--- config.mk ---
export PLATFORM = ihp-sg13g2
export DESIGN_NAME = pump_driver
export DESIGN_NICKNAME = d
export VERILOG_FILES = /design/src/rtl/pump_driver.sv
export SDC_FILE = /design/constraint.sdc
export NUM_CORES = 1
export LEC_CHECK = 0
export ABC_AREA = 1
export BUFFER_PORTS_ARGS = -buffer_cell sg13g2_buf_2
export CAP_MARGIN = 20
export CORE_MARGIN = 22
export CORE_UTILIZATION = 47
export DETAILED_ROUTE_END_ITERATION = 12
export PLACE_DENSITY = 0.66
export SYNTH_ARGS = -nofsm -noshare
export SYNTH_HDL_FRONTEND = slang
export SYNTH_SLANG_ARGS = --single-unit
--- constraint.sdc ---
create_clock -name clk -period 2.3 [get_ports clk]
set_clock_uncertainty 0.2 [all_clocks]
set_input_delay 0 -clock clk [delete_from_list [all_inputs] [get_ports clk]]
set_output_delay 0 -clock clk [all_outputs]
set_load 0.05 [all_outputs]
--- src/rtl/pump_driver.sv ---
// Duplex pump driver: starts the armed pump after a delay and holds it for a minimum run.
// It fails over to the other pump on loss of flow and latches a fault if both pumps fail.
//
// state | meaning
// ------+-----------------------------------------------------------------
// IDLE  | no demand, motors off, waiting for demand
// START | start delay running for the latched pump, motor still off
// RUN   | selected motor enabled, minimum-run and no-flow timers active
// FAULT | both pumps failed to produce flow; motors off until reset
module pump_driver #(
  parameter int unsigned START_DLY = 4,
  parameter int unsigned MIN_RUN   = 8,
  parameter int unsigned FLOW_TO   = 6
) (
  input  logic clk,
  input  logic reset,
  input  logic demand,
  input  logic use_pump,
  input  logic flow,
  output logic pump1_on,
  output logic pump2_on,
  output logic B1,
  output logic B2,
  output logic fault
);

  typedef enum logic [1:0] {
    IDLE  = 2'd0,
    START = 2'd1,
    RUN   = 2'd2,
    FAULT = 2'd3
  } state_t;

  localparam logic [7:0] START_LAST = 8'(START_DLY - 1);
  localparam logic [7:0] MIN_RUN_C  = 8'(MIN_RUN);
  localparam logic [7:0] FLOW_LAST  = 8'(FLOW_TO - 1);

  state_t     state_q, state_d;
  logic       sel_q, sel_d;
  logic       retry_q, retry_d;
  logic [7:0] cnt_q, cnt_d;
  logic [7:0] run_q, run_d;
  logic [7:0] nf_q, nf_d;
  logic       p1_q, p1_d;
  logic       p2_q, p2_d;
  logic       b1_q, b1_d;
  logic       b2_q, b2_d;
  logic       fault_q, fault_d;

  logic       stop_ok;
  logic       no_flow;

  // Normal stop is evaluated first so it wins over a coincident no-flow event.
  assign stop_ok = !demand && (run_q >= MIN_RUN_C);
  assign no_flow = !flow && (nf_q == FLOW_LAST);

  always_comb begin
    state_d = state_q;
    sel_d   = sel_q;
    retry_d = retry_q;
    cnt_d   = cnt_q;
    run_d   = run_q;
    nf_d    = nf_q;
    p1_d    = 1'b0;
    p2_d    = 1'b0;
    b1_d    = b1_q;
    b2_d    = b2_q;
    fault_d = 1'b0;

    case (state_q)
      IDLE: begin
        retry_d = 1'b0;
        cnt_d   = 8'd0;
        run_d   = 8'd0;
        nf_d    = 8'd0;
        if (demand) begin
          sel_d   = use_pump;
          state_d = START;
        end
      end

      START: begin
        if (!demand) begin
          state_d = IDLE;
          retry_d = 1'b0;
          cnt_d   = 8'd0;
        end else if (cnt_q == START_LAST) begin
          state_d = RUN;
          run_d   = 8'd1;
          nf_d    = 8'd0;
          p1_d    = sel_q;
          p2_d    = !sel_q;
          b1_d    = sel_q;
          b2_d    = !sel_q;
        end else begin
          cnt_d = cnt_q + 8'd1;
        end
      end

      RUN: begin
        if (stop_ok) begin
          state_d = IDLE;
          retry_d = 1'b0;
        end else if (no_flow) begin
          if (retry_q) begin
            state_d = FAULT;
            fault_d = 1'b1;
          end else begin
            state_d = START;
            retry_d = 1'b1;
            sel_d   = !sel_q;
            cnt_d   = 8'd0;
          end
        end else begin
          p1_d  = sel_q;
          p2_d  = !sel_q;
          run_d = (run_q >= MIN_RUN_C) ? run_q : run_q + 8'd1;
          nf_d  = flow ? 8'd0 : nf_q + 8'd1;
        end
      end

      FAULT: begin
        fault_d = 1'b1;
      end

      default: begin
        state_d = IDLE;
      end
    endcase
  end

  always_ff @(posedge clk or posedge reset) begin
    if (reset) begin
      state_q <= IDLE;
      sel_q   <= 1'b0;
      retry_q <= 1'b0;
      cnt_q   <= 8'd0;
      run_q   <= 8'd0;
      nf_q    <= 8'd0;
      p1_q    <= 1'b0;
      p2_q    <= 1'b0;
      b1_q    <= 1'b0;
      b2_q    <= 1'b0;
      fault_q <= 1'b0;
    end else begin
      state_q <= state_d;
      sel_q   <= sel_d;
      retry_q <= retry_d;
      cnt_q   <= cnt_d;
      run_q   <= run_d;
      nf_q    <= nf_d;
      p1_q    <= p1_d;
      p2_q    <= p2_d;
      b1_q    <= b1_d;
      b2_q    <= b2_d;
      fault_q <= fault_d;
    end
  end

  assign pump1_on = p1_q;
  assign pump2_on = p2_q;
  assign B1       = b1_q;
  assign B2       = b2_q;
  assign fault    = fault_q;

endmodule

--- ihp-sg13g2_excerpts/config.mk ---
# Some lines of ihp-sg13g2/config.mk
# A value set with ?= is a default, which the design's own settings replace.
export DONT_USE_CELLS += \
sg13g2_lgcp_1 \
sg13g2_sighold \
sg13g2_slgcp_1 \
sg13g2_dfrbp_2
export CORE_MARGIN ?= 17.5
export PLACE_DENSITY ?= 0.65
export MIN_ROUTING_LAYER    ?= Metal2
export MAX_ROUTING_LAYER    ?= Metal5
--- ihp-sg13g2_excerpts/tech.lef ---
# Some lines of ihp-sg13g2/lef/sg13g2_tech.lef
LAYER Metal2
  TYPE ROUTING ;
  DIRECTION VERTICAL ;
  PITCH 0.48 ;
  WIDTH 0.20 ;
END Metal2
LAYER Metal3
  TYPE ROUTING ;
  DIRECTION HORIZONTAL ;
  PITCH 0.42 ;
  WIDTH 0.20 ;
END Metal3
LAYER Metal4
  TYPE ROUTING ;
  DIRECTION VERTICAL ;
  PITCH 0.48 ;
  WIDTH 0.20 ;
END Metal4
LAYER Metal5
  TYPE ROUTING ;
  DIRECTION HORIZONTAL ;
  PITCH 0.42 ;
  WIDTH 0.20 ;
END Metal5
# Some lines of ihp-sg13g2/lef/sg13g2_stdcell.lef
SITE CoreSite
  CLASS CORE ;
  SIZE 0.48 BY 3.78 ;
END CoreSite
--- ihp-sg13g2_excerpts/setRC.tcl ---
# Some lines of ihp-sg13g2/setRC.tcl
# kohm/um and pF/um, for estimates until the routed wires are extracted.
set_layer_rc -layer Metal2 -resistance 2.53519E-03 -capacitance 1.69121E-04
set_layer_rc -layer Metal3 -resistance 1.54329E-03 -capacitance 1.82832E-04
set_layer_rc -layer Metal4 -resistance 6.31424E-04 -capacitance 1.66454E-04
set_layer_rc -layer Metal5 -resistance 6.84051E-04 -capacitance 8.57431E-05
set_wire_rc -signal -resistance 2.07259E-03 -capacitance 1.73072E-04
set_wire_rc -clock -resistance 2.48603E-03 -capacitance 1.44812E-04
--- ihp-sg13g2_excerpts/cells.lib ---
/* Excerpt of the cell library that the flow read, with its values unchanged. It holds, for a
   selection of cell families, the type with the most total area after synthesis (run 1). Some cells
   of the worst setup path after synthesis (run 1) are included. Delay tables are given for some
   arcs of that path. Everything else is left out. */
/* ihp-sg13g2/lib/sg13g2_stdcell_typ_1p20V_25C.lib */
library (sg13g2_stdcell_typ_1p20V_25C) {
  delay_model : table_lookup;
  capacitive_load_unit (1,pf);
  leakage_power_unit : "1pW";
  time_unit : "1ns";
  voltage_unit : "1V";
  nom_temperature : 25;
  nom_voltage : 1.2;
  operating_conditions (sg13g2_stdcell_typ_1p20V_25C) {
    process : 1;
    temperature : 25;
    voltage : 1.2;
  }
  lu_table_template (TIMING_DELAY_7x7ds1) {
    variable_1 : input_net_transition;
    variable_2 : total_output_net_capacitance;
  }
  cell (sg13g2_buf_8) {
    area : 23.5872;
    pin (X) {
      direction : "output";
      function : "A";
      max_capacitance : 2.4;
      timing () {
        related_pin : "A";
        timing_sense : positive_unate;
        timing_type : combinational;
        cell_fall (TIMING_DELAY_7x7ds1) {
          index_1 ("0.0186, 0.0966, 0.174, 0.3294, 0.6408, 1.263, 2.5074");
          index_2 ("0.001, 0.1872, 0.312, 0.5184, 0.864, 1.44, 2.4");
          values ( \
            "0.0630408, 0.128584, 0.164302, 0.222447, 0.319423, 0.480942, 0.749679", \
            "0.100198, 0.166951, 0.202729, 0.260967, 0.357986, 0.519298, 0.787991", \
            "0.124937, 0.193854, 0.229647, 0.287936, 0.384826, 0.546217, 0.814808", \
            "0.160674, 0.234479, 0.270332, 0.328381, 0.425315, 0.58644, 0.855168", \
            "0.209615, 0.292884, 0.329405, 0.386781, 0.483137, 0.643491, 0.912004", \
            "0.270826, 0.368124, 0.405768, 0.465241, 0.5607, 0.720198, 0.98756", \
            "0.347584, 0.465706, 0.509064, 0.569767, 0.666411, 0.82741, 1.09411" \
          );
        }
      }
    }
    pin (A) {
      direction : "input";
      capacitance : 0.00856578;
    }
  }
  cell (sg13g2_dfrbpq_1) {
    area : 48.9888;
    cell_leakage_power : 510.516;
    pin (Q) {
      direction : "output";
      function : "IQ";
      max_capacitance : 0.3;
    }
    pin (CLK) {
      direction : "input";
      capacitance : 0.00276968;
    }
    pin (D) {
      direction : "input";
      capacitance : 0.00141962;
    }
    pin (RESET_B) {
      direction : "input";
      capacitance : 0.00508666;
    }
    ff (IQ,IQN) {
      clear : "RESET_B'";
      clocked_on : "CLK";
      next_state : "D";
    }
  }
  cell (sg13g2_nand2_1) {
    area : 7.2576;
    cell_leakage_power : 81.2456;
    pin (Y) {
      direction : "output";
      function : "!(A*B)";
      max_capacitance : 0.3;
    }
    pin (A) {
      direction : "input";
      capacitance : 0.00288593;
    }
    pin (B) {
      direction : "input";
      capacitance : 0.00297812;
    }
  }
  cell (sg13g2_nand2_2) {
    area : 10.8864;
    pin (Y) {
      direction : "output";
      function : "!(A*B)";
      max_capacitance : 0.6;
      timing () {
        related_pin : "B";
        timing_sense : negative_unate;
        timing_type : combinational;
        cell_rise (TIMING_DELAY_7x7ds1) {
          index_1 ("0.0186, 0.0966, 0.174, 0.3294, 0.6408, 1.263, 2.5074");
          index_2 ("0.001, 0.0468, 0.078, 0.1296, 0.216, 0.36, 0.6");
          values ( \
            "0.0246127, 0.0903247, 0.133784, 0.205462, 0.325464, 0.525477, 0.858124", \
            "0.0487727, 0.133504, 0.17829, 0.250165, 0.370137, 0.570481, 0.902809", \
            "0.0611994, 0.168046, 0.21761, 0.292105, 0.412426, 0.612261, 0.945095", \
            "0.0776601, 0.22231, 0.28416, 0.370306, 0.49817, 0.700453, 1.03333", \
            "0.0970966, 0.301209, 0.384331, 0.496352, 0.649772, 0.871069, 1.21215", \
            "0.117837, 0.402762, 0.52099, 0.672913, 0.87744, 1.15228, 1.53852", \
            "0.135257, 0.528177, 0.697817, 0.918504, 1.20165, 1.57283, 2.06489" \
          );
        }
      }
    }
    pin (A) {
      direction : "input";
      capacitance : 0.00559162;
    }
    pin (B) {
      direction : "input";
      capacitance : 0.00571313;
    }
  }
  cell (sg13g2_o21ai_1) {
    area : 9.072;
    cell_leakage_power : 126.64;
    pin (Y) {
      direction : "output";
      function : "!((A1+A2)*B1)";
      max_capacitance : 0.3;
    }
    pin (A1) {
      direction : "input";
      capacitance : 0.00337155;
    }
    pin (A2) {
      direction : "input";
      capacitance : 0.0033406;
    }
    pin (B1) {
      direction : "input";
      capacitance : 0.00320963;
    }
  }
}
== Use of the excerpt's cells after synthesis (run 1) ==
{| class="wikitable"
|+ Cells by type
! library cell !! count !! total area (um^2)
|-
| dfrbpq_1 || 33 || 1616.6
|-
| nand2_1 || 60 || 435.5
|-
| o21ai_1 || 17 || 154.2
|-
| nand2_2 || 7 || 76.2
|-
| buf_8 || 1 || 23.6
|-
| other types (17) || 114 || 970.7
|-
| all cells || 232 || 3276.8
|}

== Cell delays on the worst setup path before layout (run 1) ==
Ideal clock, no wire load.

* Path kind: reg2reg
* Launch clock arrival: 0.0000 ns

{| class="wikitable"
|+ Arcs
! library cell !! timing arc !! transitions !! input slew (ns) !! fanout !! load (pF) !! arc delay (ns) !! output arrival (ns)
|-
| dfrbpq_1 || CLK -> Q || rise -> rise || 0.0000 || 4 || 0.0169 || 0.1935 || 0.1935
|-
| nand2_2 || A -> Y || rise -> fall || 0.0780 || 3 || 0.0137 || 0.0760 || 0.2695
|-
| nor3_2 || C -> Y || fall -> rise || 0.0618 || 1 || 0.0029 || 0.0679 || 0.3374
|-
| nand4_1 || A -> Y || rise -> fall || 0.0619 || 2 || 0.0085 || 0.1328 || 0.4702
|-
| nand2_2 || B -> Y || fall -> rise || 0.1331 || 6 || 0.0202 || 0.0946 || 0.5647
|-
| nand2_2 || A -> Y || rise -> fall || 0.0735 || 6 || 0.0226 || 0.0969 || 0.6616
|-
| buf_8 || A -> X || fall -> fall || 0.0851 || 10 || 0.0315 || 0.1056 || 0.7672
|-
| o21ai_1 || A1 -> Y || fall -> rise || 0.0294 || 1 || 0.0014 || 0.0737 || 0.8409
|}

* Arrival time: 0.8409 ns
* Data required time: 1.9720 ns
* Setup slack: 1.1310 ns

==> results of run 1 <==
==> repair_timing <==
action / 4_1_cts / 5_1_grt
hold buffers: 6 / 0
endpoints found under the hold margin: 19 / 0
setup buffers: 0 / 0
==> worst max-delay path, stage by stage, from the launching register on <==
cell and delay (ns):
dfrbpq_1 0.22, nand3_1 0.16, nor3_1 0.22, nand3_1 0.14, nand2_1 0.06, nand2_1 0.06, nand3_1 0.04, dlygate4sd3_1 0.37
nand2_1 0.04
==> power groups by stage <==
| stage | registers [mW] | logic, mW | clock network, mW |
|---|---|---|---|
| final | 0.974 | 0.468 | 0.288 |
| after global routing | 0.982 | 0.528 | 0.321 |
| after CTS | 0.976 | 0.474 | 0.300 |
| after detailed placement | 0.987 | 0.459 | 0 |
| after global placement | 0.985 | 0.463 | 0 |
| after floorplan | 1.03 | 0.324 | 0 |
==> state kept, by name, summed over array words and instances, names as in the netlist <==
| register | flops |
|---|---|
| B2 | 1 |
| run_q | 8 |
| B1 | 1 |
| retry_q | 1 |
| state_q | 2 |
| cnt_q | 8 |
| pump2_on | 1 |
| pump1_on | 1 |
| fault | 1 |
| sel_q | 1 |
| nf_q | 8 |
==> layer usage <==
layer	track usage	up-vias
Metal1	-	838
Metal2	0.104	620
Metal3	0.0748	13
Metal4	0	0
Metal5	0	-
==> synthesized netlist by cell type <==
master / number / share of area
nor2b_1: 7 / 0.019
nor2_1: 19 / 0.042
nand2b_1: 5 / 0.014
xnor2_1: 1 / 0.0044
a21oi_1: 8 / 0.022
xor2_1: 1 / 0.0044
nor2_2: 7 / 0.023
o21ai_1: 17 / 0.047
nor3_2: 2 / 0.010
nand4_1: 6 / 0.020
dfrbpq_1: 33 / 0.49
nand3b_1: 1 / 0.0039
nor3_1: 7 / 0.019
nand3_1: 20 / 0.055
inv_1: 23 / 0.038
nor2b_2: 1 / 0.0039
a21o_1: 1 / 0.0039
inv_4: 1 / 0.0033
nand2_1: 60 / 0.13
inv_2: 4 / 0.0089
buf_8: 1 / 0.0072
nand2_2: 7 / 0.023
==> per-stage QoR <==
stage	cell area, sq um	instances	setup slack, ns
after global routing	3650	268	0.484
after floorplan	3280	232	1.13
after detailed placement	3380	246	0.895
after global placement	3380	246	0.913
final	3650	268	0.665
after CTS	3650	268	0.656
==> how the worst max path moves through the flow <==
stage	startpoint	end	cells after the start
finish	nf_q[1]	nf_q[7]	8
global route	nf_q[0]	nf_q[7]	8
CTS	nf_q[0]	nf_q[7]	8
detailed placement	cnt_q[1]	nf_q[5]	7
global placement	state_q[0]	cnt_q[1]	9
floorplan	cnt_q[0]	nf_q[2]	7
==> layout make-up <==
| cell class | instances | area [sq um] | area share |
|---|---|---|---|
| sequential | 33 | 1620 | 0.444 |
| clock inverter | 7 | 38.1 | 0.0105 |
| timing repair buffer | 21 | 223 | 0.0612 |
| multi-input combinational | 170 | 1470 | 0.404 |
| inverter | 28 | 165 | 0.0453 |
| clock buffer | 9 | 131 | 0.0358 |
==> logic make-up after synthesis <==
kind of cell | Yosys count | share of synthesized area
simple gates | 142 | 0.367
flops | 33 | 0.493
buf+inv | 29 | 0.0576
compound gates | 26 | 0.0731
xor+xnor | 2 | 0.00886
==> qor.csv, run 1 <==
stage,metric,value,unit
critical_path,FF-to-FF setup slack,0.66,ns
worst_hold_path,worst hold endpoint,run_q[7],
critical_path,Crit path arrival time,1.54,ns
floorplan,FP Rows,21,
logic_synthesis,"Distinct cells, synth",22,
clock_tree,clock latency on the worst-skew pair,0.22,ns
critical_path,Setup CP Type,flip-flop to flip-flop,
timing,Fmax,611,MHz
clock_tree,CTS Root Cell,buf_4,
place,port bufs,9,
timing,Slew HR,0.909,
run_status,status,finished clean,
floorplan,tap cell count,0,
floorplan,core area,6590,sq um
power,LEAKAGE,196,nW
detailed_routing,"wirelength, routed",4.61,mm
timing,Tcrit/Tclk final,0.711,
timing,"Min Clock Period, post-route",1.64,ns
power,P_int,1.22,mW
detailed_routing,post-DR wirelength/cell,17.2,um
flow_run,max cap viols,0,
detailed_routing,Final ANT Viol Nets,0,
critical_path,Startpoint Class,flip-flop,
detailed_routing,wire length on Metal4,96,um
logic_synthesis,post-synthesis sequential area ratio,0.493,
place,Placer Congestion,0.475,
clock_tree,number of CTS-inserted buffers,9,
critical_path,Critical Path Fanout Max,4,
final_layout,Final Util,0.553,
critical_path,Reg2Reg Launch Point,nf_q[1],
clock_tree,CTS resizes,0,
final_layout,ANT cells,0,
power,Power Total,1.73,mW
timing,Final Max Slew Viols,0,
power,Max VDD drop,0.0110,V
clock_tree,number of H-tree levels,3,
logic_synthesis,Synth Instances,232,
critical_path,Worst Path Required,2.21,ns
power,Sw Share,0.294,
place,DPL Wire Length,3.44,mm
logic_synthesis,synthesized area per cell,14.1,sq um
timing,setup_tns,0,ns
final_layout,post-synthesis to final-layout area growth,11.2,%
floorplan,IO Pins,10,
logic_synthesis,"flops & latches, synth",33,
clock_tree,clock sinks,33,
final_layout,"commonest non-fill, non-tap cell in the layout",nand2_1,
worst_hold_path,Hold WC Path Type,flip-flop to flip-flop,
worst_hold_path,Hold Crit Depth,1,
timing,setup violators final,0,
logic_synthesis,Synthesis Warnings,1,
detailed_routing,Via density,5.49,
detailed_routing,Metal3 wire length,2.22,mm
detailed_routing,highest routed layer,Metal4,
power,switching pwr,508,uW
timing,worst hold slack,0.0760,ns
power,PwrDens,475,nW/um^2
power,clock share of power,0.166,
grt,vias in the first global route,1490,
final_layout,Nets,268,
worst_hold_path,hold path startpoint,run_q[7],
timing,unrepaired setup endpoints after global routing,false,
final_layout,most frequent cells in the layout,"60 x nand2_1, 33 x dfrbpq_1, 30 x inv_1",
detailed_routing,detailed-route via count,1471,
clock_tree,CTS tree,done,
grt,GRT Util Overall,0.0438,
clock_tree,CTS Buffer Depth,2,
critical_path,R2R Path End,nf_q[7],
detailed_routing,Metal2 Wirelength,2.29,mm
floorplan,die extent in x,128,um
grt,first-pass GRT wire length,7.75,mm
floorplan,initial core utilization,0.497,
power,logic gate share of total power,0.271,
critical_path,worst reg2reg path depth,8,
grt,largest net degree at the start of global routing,9,
detailed_routing,DRT iter0 DRCs,61,
timing,max-fanout violation count,0,
final_layout,share of cells above drive strength 1,0.149,
logic_synthesis,syn_nets,237,
floorplan,Die H,128,um
critical_path,Worst Setup End Kind,flip-flop,
logic_synthesis,post-synthesis cell area,3280,sq um
detailed_routing,DRC Markers,0,
timing,Least-Margin Pin Slew,0.227,ns
floorplan,die area,16300,sq um
grt,initial antenna violation count,0,
clock_tree,Worst-path clk slew,0.04,ns
power,part of the power in registers,0.563,
grt,total grt overflow,0,
final_layout,number of fill cells in the layout,392,
timing,Fin. Hold Viols,0,
detailed_routing,First-pass DRT Iterations,5,
Power figures use the tool's default switching activity.
==> run 2, diff against run 1 <==
--- a/config.mk
+++ b/config.mk
@@ -5,7 +5,7 @@
 export SDC_FILE = /design/constraint.sdc
 export NUM_CORES = 1
 export LEC_CHECK = 0
-export ABC_AREA = 1
+export ABC_AREA = 0
 export BUFFER_PORTS_ARGS = -buffer_cell sg13g2_buf_2
 export CAP_MARGIN = 20
 export CORE_MARGIN = 22
==> constraint.sdc (replaced) <==
create_clock -name clk -period 1.6 [get_ports clk]
set_clock_uncertainty 0.2 [all_clocks]
set_input_delay 0 -clock clk [delete_from_list [all_inputs] [get_ports clk]]
set_output_delay 0 -clock clk [all_outputs]
set_load 0.05 [all_outputs]
==> run 2 against run 1 <==
Compared with the run above:
- global-route usage up 0.73 points
- clock power up 47%
- routed wire length up 21%
- flip-flop and latch count unchanged
- sequential power up 52%
- first-iteration DRC count up 48%
- area after synthesis down 1.6%
- cell area up 1.5%
- largest power group unchanged
==> qor.csv, run 2 <==
stage,metric,value,unit,change
clock_tree,number of H-tree levels,3,,unchanged
critical_path,R2R Path End,nf_q[3],,
timing,setup violators final,0,,unchanged
detailed_routing,Via density,6.35,,+16%
grt,grt Metal3 use,0.0709,,-0.00394
detailed_routing,DRT iter0 DRCs,90,,+48%
floorplan,FP Rows,21,,unchanged
logic_synthesis,Synth area leaders,"dfrbpq_1 50%, a21oi_1 6.5%, o21ai_1 5.3%",,
detailed_routing,detailed-route via count,1599,,+8.7%
clock_tree,CTS Root Cell,buf_4,,
floorplan,Die H,127,um,-0.51%
logic_synthesis,post-synth top area cell,dfrbpq_1,,
logic_synthesis,Yosys top cell area share,0.501,,+0.00780
worst_hold_path,Hold Crit Depth,2,,+1
final_layout,design area,3700,sq um,+1.5%
power,LEAKAGE,195,nW,-0.40%
detailed_routing,DRC Markers,0,,unchanged
detailed_routing,Metal3 wire length,2.12,mm,-4.3%
critical_path,Worst Setup End Kind,flip-flop,,
detailed_routing,First-pass DRT Iterations,4,,-1
detailed_routing,post-DR wirelength/cell,22.1,um,+29%
power,PwrDens,722,nW/um^2,+52%
final_layout,ANT cells,0,,unchanged
critical_path,Crit path arrival time,1.44,ns,-0.10 ns
worst_hold_path,Hold WC Path Type,flip-flop to flip-flop,,
place,"Cell Area, Placed",3440,sq um,+1.8%
floorplan,die area,16100,sq um,-1.0%
grt,first-pass GRT wire length,9.01,mm,+16%
final_layout,number of fill cells in the layout,360,,-8.2%
grt,vias in the first global route,1515,,+1.7%
detailed_routing,Final ANT Viol Nets,0,,unchanged
grt,largest net degree at the start of global routing,9,,unchanged
grt,GRT Util Overall,0.0511,,+0.00729
critical_path,FF-to-FF setup slack,0.07,ns,-0.59 ns
final_layout,post-synthesis to final-layout area growth,14.7,%,
final_layout,"commonest non-fill, non-tap cell in the layout",dfrbpq_1,,
logic_synthesis,Synthesis Warnings,1,,unchanged
floorplan,tap cell count,0,,unchanged
flow_run,max cap viols,0,,unchanged
place,port bufs,9,,unchanged
critical_path,"most used cell, CP",or4_1,,
floorplan,initial core utilization,0.492,,-0.00486
logic_synthesis,"Distinct cells, synth",26,,+18%
timing,Final WS setup,0.0710,ns,-0.594 ns
clock_tree,number of CTS-inserted buffers,9,,unchanged
final_layout,share of cells above drive strength 1,0.103,,-0.0461
grt,total grt overflow,0,,unchanged
final_layout,multi-input logic area,1500,sq um,+1.8%
critical_path,Setup CP Type,flip-flop to flip-flop,,
worst_hold_path,worst hold endpoint,B2,,
final_layout,biggest regs,"cnt_q x8, nf_q x8, run_q x8",,
timing,Fin. Hold Viols,0,,unchanged
floorplan,IO Pins,10,,unchanged
clock_tree,Worst-path clk slew,0.04,ns,about the same
final_layout,Final Util,0.565,,+0.0115
final_layout,final non-filler cell total,252,,-6.0%
critical_path,Worst Path Required,1.52,ns,-0.69 ns
place,DPL Wire Length,4.14,mm,+20%
logic_synthesis,Synth Instances,203,,-13%
timing,Fmax,654,MHz,+7.0%
run_status,status,finished clean,,
timing,setup_tns,0,ns,unchanged
final_layout,register area,1620,sq um,unchanged
grt,GR Util Metal4,0.00118,,+0.00118
timing,Tcrit/Tclk final,0.956,,+0.245
floorplan,die extent in x,127,um,-0.51%
place,Placer Congestion,0.464,,-2.4%
critical_path,crit path cell chain,"or4_1, or4_1, a221oi_1, buf_2, nand2_1, a21o_1",,
critical_path,max incr delay on CP,0.26,ns,-0.11 ns
clock_tree,clock latency on the worst-skew pair,0.23,ns,about the same
critical_path,crit path max-delay cell type,or4_1,,
logic_synthesis,post-synthesis sequential area ratio,0.501,,+0.00780
place,Placed Cells incl. Taps,229,,-6.9%
clock_tree,CTS tree,done,,
power,Max VDD drop,0.00416,V,-62%
critical_path,Worst path top cell family by delay,simple AND/OR/NAND/NOR gates,,
clock_tree,clock sinks,33,,unchanged
detailed_routing,Metal2 Wirelength,3.18,mm,+39%
logic_synthesis,"flops & latches, synth",33,,unchanged
timing,Final Max Slew Viols,0,,unchanged
worst_hold_path,hold path startpoint,B2,,
logic_synthesis,synthesized area per cell,15.9,sq um,+13%
clock_tree,CTS Buffer Depth,2,,unchanged
final_layout,Nets,252,,-6.0%
critical_path,Reg2Reg Launch Point,cnt_q[6],,
critical_path,Critical Path Fanout Max,8,,+4
place,dpl ws,0.0465,ns,-0.848 ns
critical_path,Startpoint Class,flip-flop,,
grt,GR Util Metal2,0.141,,+0.0377
final_layout,most frequent cells in the layout,"33 x dfrbpq_1, 23 x a21oi_1, 20 x inv_1",,
grt,GR peak layer,Metal2,,
logic_synthesis,"count leader, synth",dfrbpq_1,,
logic_synthesis,ys flop type,dfrbpq_1,,
grt,initial antenna violation count,0,,unchanged
logic_synthesis,most frequent cells after synthesis,"33 x dfrbpq_1, 23 x a21oi_1, 19 x o21ai_1, 16 x nor2_1",,
critical_path,CP bufs+invs,1,,unchanged
power,Power Total,2.67,mW,+54%
timing,worst hold slack,0.0841,ns,+0.00805 ns
detailed_routing,"wirelength, routed",5.57,mm,+21%
timing,Slew HR,0.907,,-0.00270
logic_synthesis,syn_nets,208,,-12%
timing,Least-Margin Pin Slew,0.234,ns,+0.00678 ns
logic_synthesis,post-synthesis cell area,3230,sq um,-1.6%
timing,"Min Clock Period, post-route",1.53,ns,-0.106 ns
detailed_routing,wire length on Metal4,264,um,+180%
critical_path,worst reg2reg path depth,6,,-2
floorplan,core area,6550,sq um,-0.58%
timing,max-fanout violation count,0,,unchanged
## run 2: metal layers
layer | vias up | share of wire
Metal1 | 841 | -
Metal4 | 0 | 0.047
Metal2 | 710 | 0.57
Metal5 | - | 0
Metal3 | 48 | 0.38
## run 2: worst reg2reg max path, stage by stage (launching register included)
cell,delay [ns]
dfrbpq_1,0.23
or4_1,0.26
or4_1,0.24
a221oi_1,0.14
buf_2,0.16
nand2_1,0.08
a21o_1,0.12
## run 2: timing repair
action / 4_1_cts / 5_1_grt
setup buffers: 0 / 3
gates resized for setup: 0 / 1
hold endpoints to repair: 14 / 0
endpoints found under the setup margin: 0 / 9
hold buffers: 4 / 0
## run 2: layout make-up
| class | instances | share of cell area |
|---|---|---|
| sequential | 33 | 0.437 |
| multi-input combinational | 152 | 0.405 |
| clock buffer | 9 | 0.0353 |
| clock inverter | 7 | 0.0103 |
| timing repair buffer | 38 | 0.0932 |
| inverter | 13 | 0.0191 |
## run 2: how the worst max path moves through the flow
stage          startpoint  cells past startpoint  slack, ns        to
4_1_cts          cnt_q[6]                      6       0.02   nf_q[3]
3_3_place_gp     cnt_q[6]                      6       0.11   nf_q[3]
2_1_floorplan    cnt_q[5]                      6       0.22   nf_q[5]
3_5_place_dp     cnt_q[6]                      6       0.05   nf_q[5]
5_1_grt           nf_q[4]                      6     -0.008  cnt_q[6]
6_report         cnt_q[6]                      6       0.07   nf_q[3]
## run 2: kinds of logic (layout without fill, tap and decap cells)
kind of cell / count (synthesis) / after routing / share of synthesized area
xor gates and xnor gates: 2 / 2 / 0.00900
muxes: 3 / 3 / 0.0169
AOI/OAI and AO/OA: 59 / 59 / 0.184
and+or+nand+nor: 88 / 88 / 0.255
buffers and inverters: 18 / 67 / 0.0343
DFF: 33 / 33 / 0.501
## run 2: report_power, final
group,total (mW),switching (mW),internal [mW]
Combinational,0.766,0.456,0.310
Clock,0.422,0.203,0.219
Sequential,1.48,0.108,1.37
==> run 3, diff against run 2 <==
--- a/config.mk
+++ b/config.mk
@@ -12,6 +12,7 @@
 export CORE_UTILIZATION = 47
 export DETAILED_ROUTE_END_ITERATION = 12
 export PLACE_DENSITY = 0.66
+export REMOVE_ABC_BUFFERS = 1
 export SYNTH_ARGS = -nofsm -noshare
 export SYNTH_HDL_FRONTEND = slang
 export SYNTH_SLANG_ARGS = --single-unit
==> run 3 against run 2 <==
Compared with the run above:
- fmax rose by 1.9%
- first-iteration DRC count fell by 14%
- non-clock buffer count fell by 5
- die area did not move
- flip-flop and latch count stayed put
- via count is 1.6% higher
- clock power down 1%
- cell area decreased by 1.1%
- combinational power shrank 2%
- largest power group unchanged
==> qor.csv, run 3 (synthesis results as in run 2) <==
stage,metric,value,unit,change
detailed_routing,DRC Markers,0,,unchanged
final_layout,Final Util,0.558,,-0.00637
critical_path,worst reg2reg path depth,7,,+1
power,part of the power in registers,0.561,,+0.006
critical_path,Setup CP Type,flip-flop to flip-flop,,
final_layout,"commonest non-fill, non-tap cell in the layout",dfrbpq_1,,
power,P_int,1.89,mW,-0.75%
floorplan,Die H,127,um,unchanged
clock_tree,number of H-tree levels,3,,unchanged
timing,Tcrit/Tclk final,0.938,,-0.0179
timing,Fmax,667,MHz,+1.9%
grt,GRT Util Overall,0.0485,,-0.00255
power,logic gate share of total power,0.283,,-0.004
floorplan,initial core utilization,0.492,,unchanged
detailed_routing,"wirelength, routed",5.34,mm,-4.1%
timing,Final Max Slew Viols,0,,unchanged
timing,unrepaired setup endpoints after global routing,false,,
power,LEAKAGE,193,nW,-1.0%
detailed_routing,post-DR wirelength/cell,21.6,um,-2.2%
final_layout,share of cells above drive strength 1,0.0931,,-0.0101
grt,vias in the first global route,1565,,+3.3%
grt,largest net degree at the start of global routing,9,,unchanged
timing,setup violators final,0,,unchanged
clock_tree,number of CTS-inserted buffers,9,,unchanged
detailed_routing,DRT iter0 DRCs,77,,-14%
clock_tree,clock latency on the worst-skew pair,0.22,ns,about the same
place,DPL Wire Length,3.98,mm,-3.8%
place,dpl ws,0.0539,ns,+0.00748 ns
critical_path,Worst Setup End Kind,flip-flop,,
clock_tree,CTS Buffer Depth,2,,unchanged
final_layout,Nets,247,,-2.0%
final_layout,ANT cells,0,,unchanged
worst_hold_path,Hold WC Path Type,flip-flop to flip-flop,,
grt,first-pass GRT wire length,8.74,mm,-3.0%
floorplan,die area,16100,sq um,unchanged
clock_tree,CTS Root Cell,buf_4,,
power,Sw Share,0.290,,+0.00244
floorplan,tap cell count,0,,unchanged
power,switching pwr,770,uW,+0.44%
critical_path,Crit path arrival time,1.40,ns,-0.04 ns
final_layout,most frequent cells in the layout,"33 x dfrbpq_1, 23 x a21oi_1, 20 x inv_1",,
final_layout,post-synthesis to final-layout area growth,13.4,%,
timing,max-fanout violation count,0,,unchanged
timing,Fin. Hold Viols,0,,unchanged
critical_path,Worst Path Required,1.50,ns,-0.02 ns
timing,setup_tns,0,ns,unchanged
floorplan,IO Pins,10,,unchanged
timing,Least-Margin Pin Slew,0.254,ns,+0.0205 ns
power,clock share of power,0.157,,about the same
clock_tree,Worst-path clk slew,0.04,ns,about the same
grt,total grt overflow,0,,unchanged
detailed_routing,Final ANT Viol Nets,0,,unchanged
power,PwrDens,727,nW/um^2,+0.73%
grt,initial antenna violation count,0,,unchanged
clock_tree,CTS tree,done,,
place,port bufs,9,,unchanged
detailed_routing,detailed-route via count,1624,,+1.6%
floorplan,die extent in x,127,um,unchanged
floorplan,FP Rows,21,,unchanged
final_layout,biggest regs,"cnt_q x8, nf_q x8, run_q x8",,
run_status,status,finished clean,,
critical_path,Startpoint Class,flip-flop,,
timing,"Min Clock Period, post-route",1.50,ns,-0.0287 ns
timing,Slew HR,0.899,,-0.00817
power,Max VDD drop,0.00580,V,+39%
place,Placer Congestion,0.457,,-1.6%
critical_path,Critical Path Fanout Max,8,,unchanged
worst_hold_path,Hold Crit Depth,2,,unchanged
clock_tree,clock sinks,33,,unchanged
timing,Final WS setup,0.0996,ns,+0.0287 ns
flow_run,max cap viols,0,,unchanged
floorplan,core area,6550,sq um,unchanged
detailed_routing,Via density,6.57,,+3.6%
detailed_routing,First-pass DRT Iterations,4,,unchanged
[run 3: path summary, 6_finish.rpt]
check | endpoint | from | slack, ns
setup / recovery | cnt_q[7] | state_q[0] | 0.1
hold / removal | B2 | B2 | 0.09
setup reg to reg | cnt_q[7] | state_q[0] | 0.1
hold reg to reg | B2 | B2 | 0.09
max in group asynchronous | run_q[6] | reset | 0.47
min in group asynchronous | run_q[7] | reset | 0.30
[run 3: repair_timing]
item / in CTS / in global routing
resized for setup: 0 / 1
endpoints found under the setup margin: 0 / 5
hold endpoints to repair: 12 / 0
hold buffers: 4 / 0
setup buffers: 0 / 2
[run 3: power groups by stage]
| stage | clock network [mW] | logic, mW | registers, mW |
|---|---|---|---|
| 2_1_floorplan | 0 | 0.425 | 1.57 |
| 3_5_place_dp | 0 | 0.724 | 1.50 |
| 4_1_cts | 0.428 | 0.737 | 1.49 |
| 3_3_place_gp | 0 | 0.703 | 1.50 |
| 5_1_grt | 0.459 | 0.827 | 1.51 |
| 6_report | 0.416 | 0.751 | 1.49 |
[run 3: through the flow]
step	total power, mW	std cells	cell area, sq um	hold WS (ns)
2_1_floorplan	1.99	198	3190	-0.0958
3_3_place_gp	2.20	225	3410	0.0723
3_5_place_dp	2.23	225	3410	0.0782
4_1_cts	2.65	245	3640	0.0900
5_1_grt	2.80	247	3660	0.100
6_report	2.66	247	3660	0.0910
[run 3: cell type report]
| cell class | instances | area (sq um) |
|---|---|---|
| timing repair buffer | 33 | 303 |
| fill | 377 | 2900 |
| multi-input combinational | 152 | 1500 |
| clock buffer | 9 | 131 |
| inverter | 13 | 70.8 |
| sequential | 33 | 1620 |
| clock inverter | 7 | 38.1 |
[run 3: per-layer routing]
| metal | up-vias | track usage | wire, um | part of all wire |
|---|---|---|---|---|
| Metal1 | 832 | - | - | - |
| Metal4 | 0 | 0.000591 | 138 | 0.026 |
| Metal5 | - | 0 | 0 | 0 |
| Metal3 | 37 | 0.0742 | 2320 | 0.43 |
| Metal2 | 755 | 0.126 | 2880 | 0.54 |
[run 3: worst max-delay path: stages, from the launching register on]
cell and delay, ns:
dfrbpq_1 0.26, buf_1 0.18, inv_1 0.12, nor2_1 0.10, buf_1 0.19, and3_1 0.18
nand2_1 0.06, a22oi_1 0.08
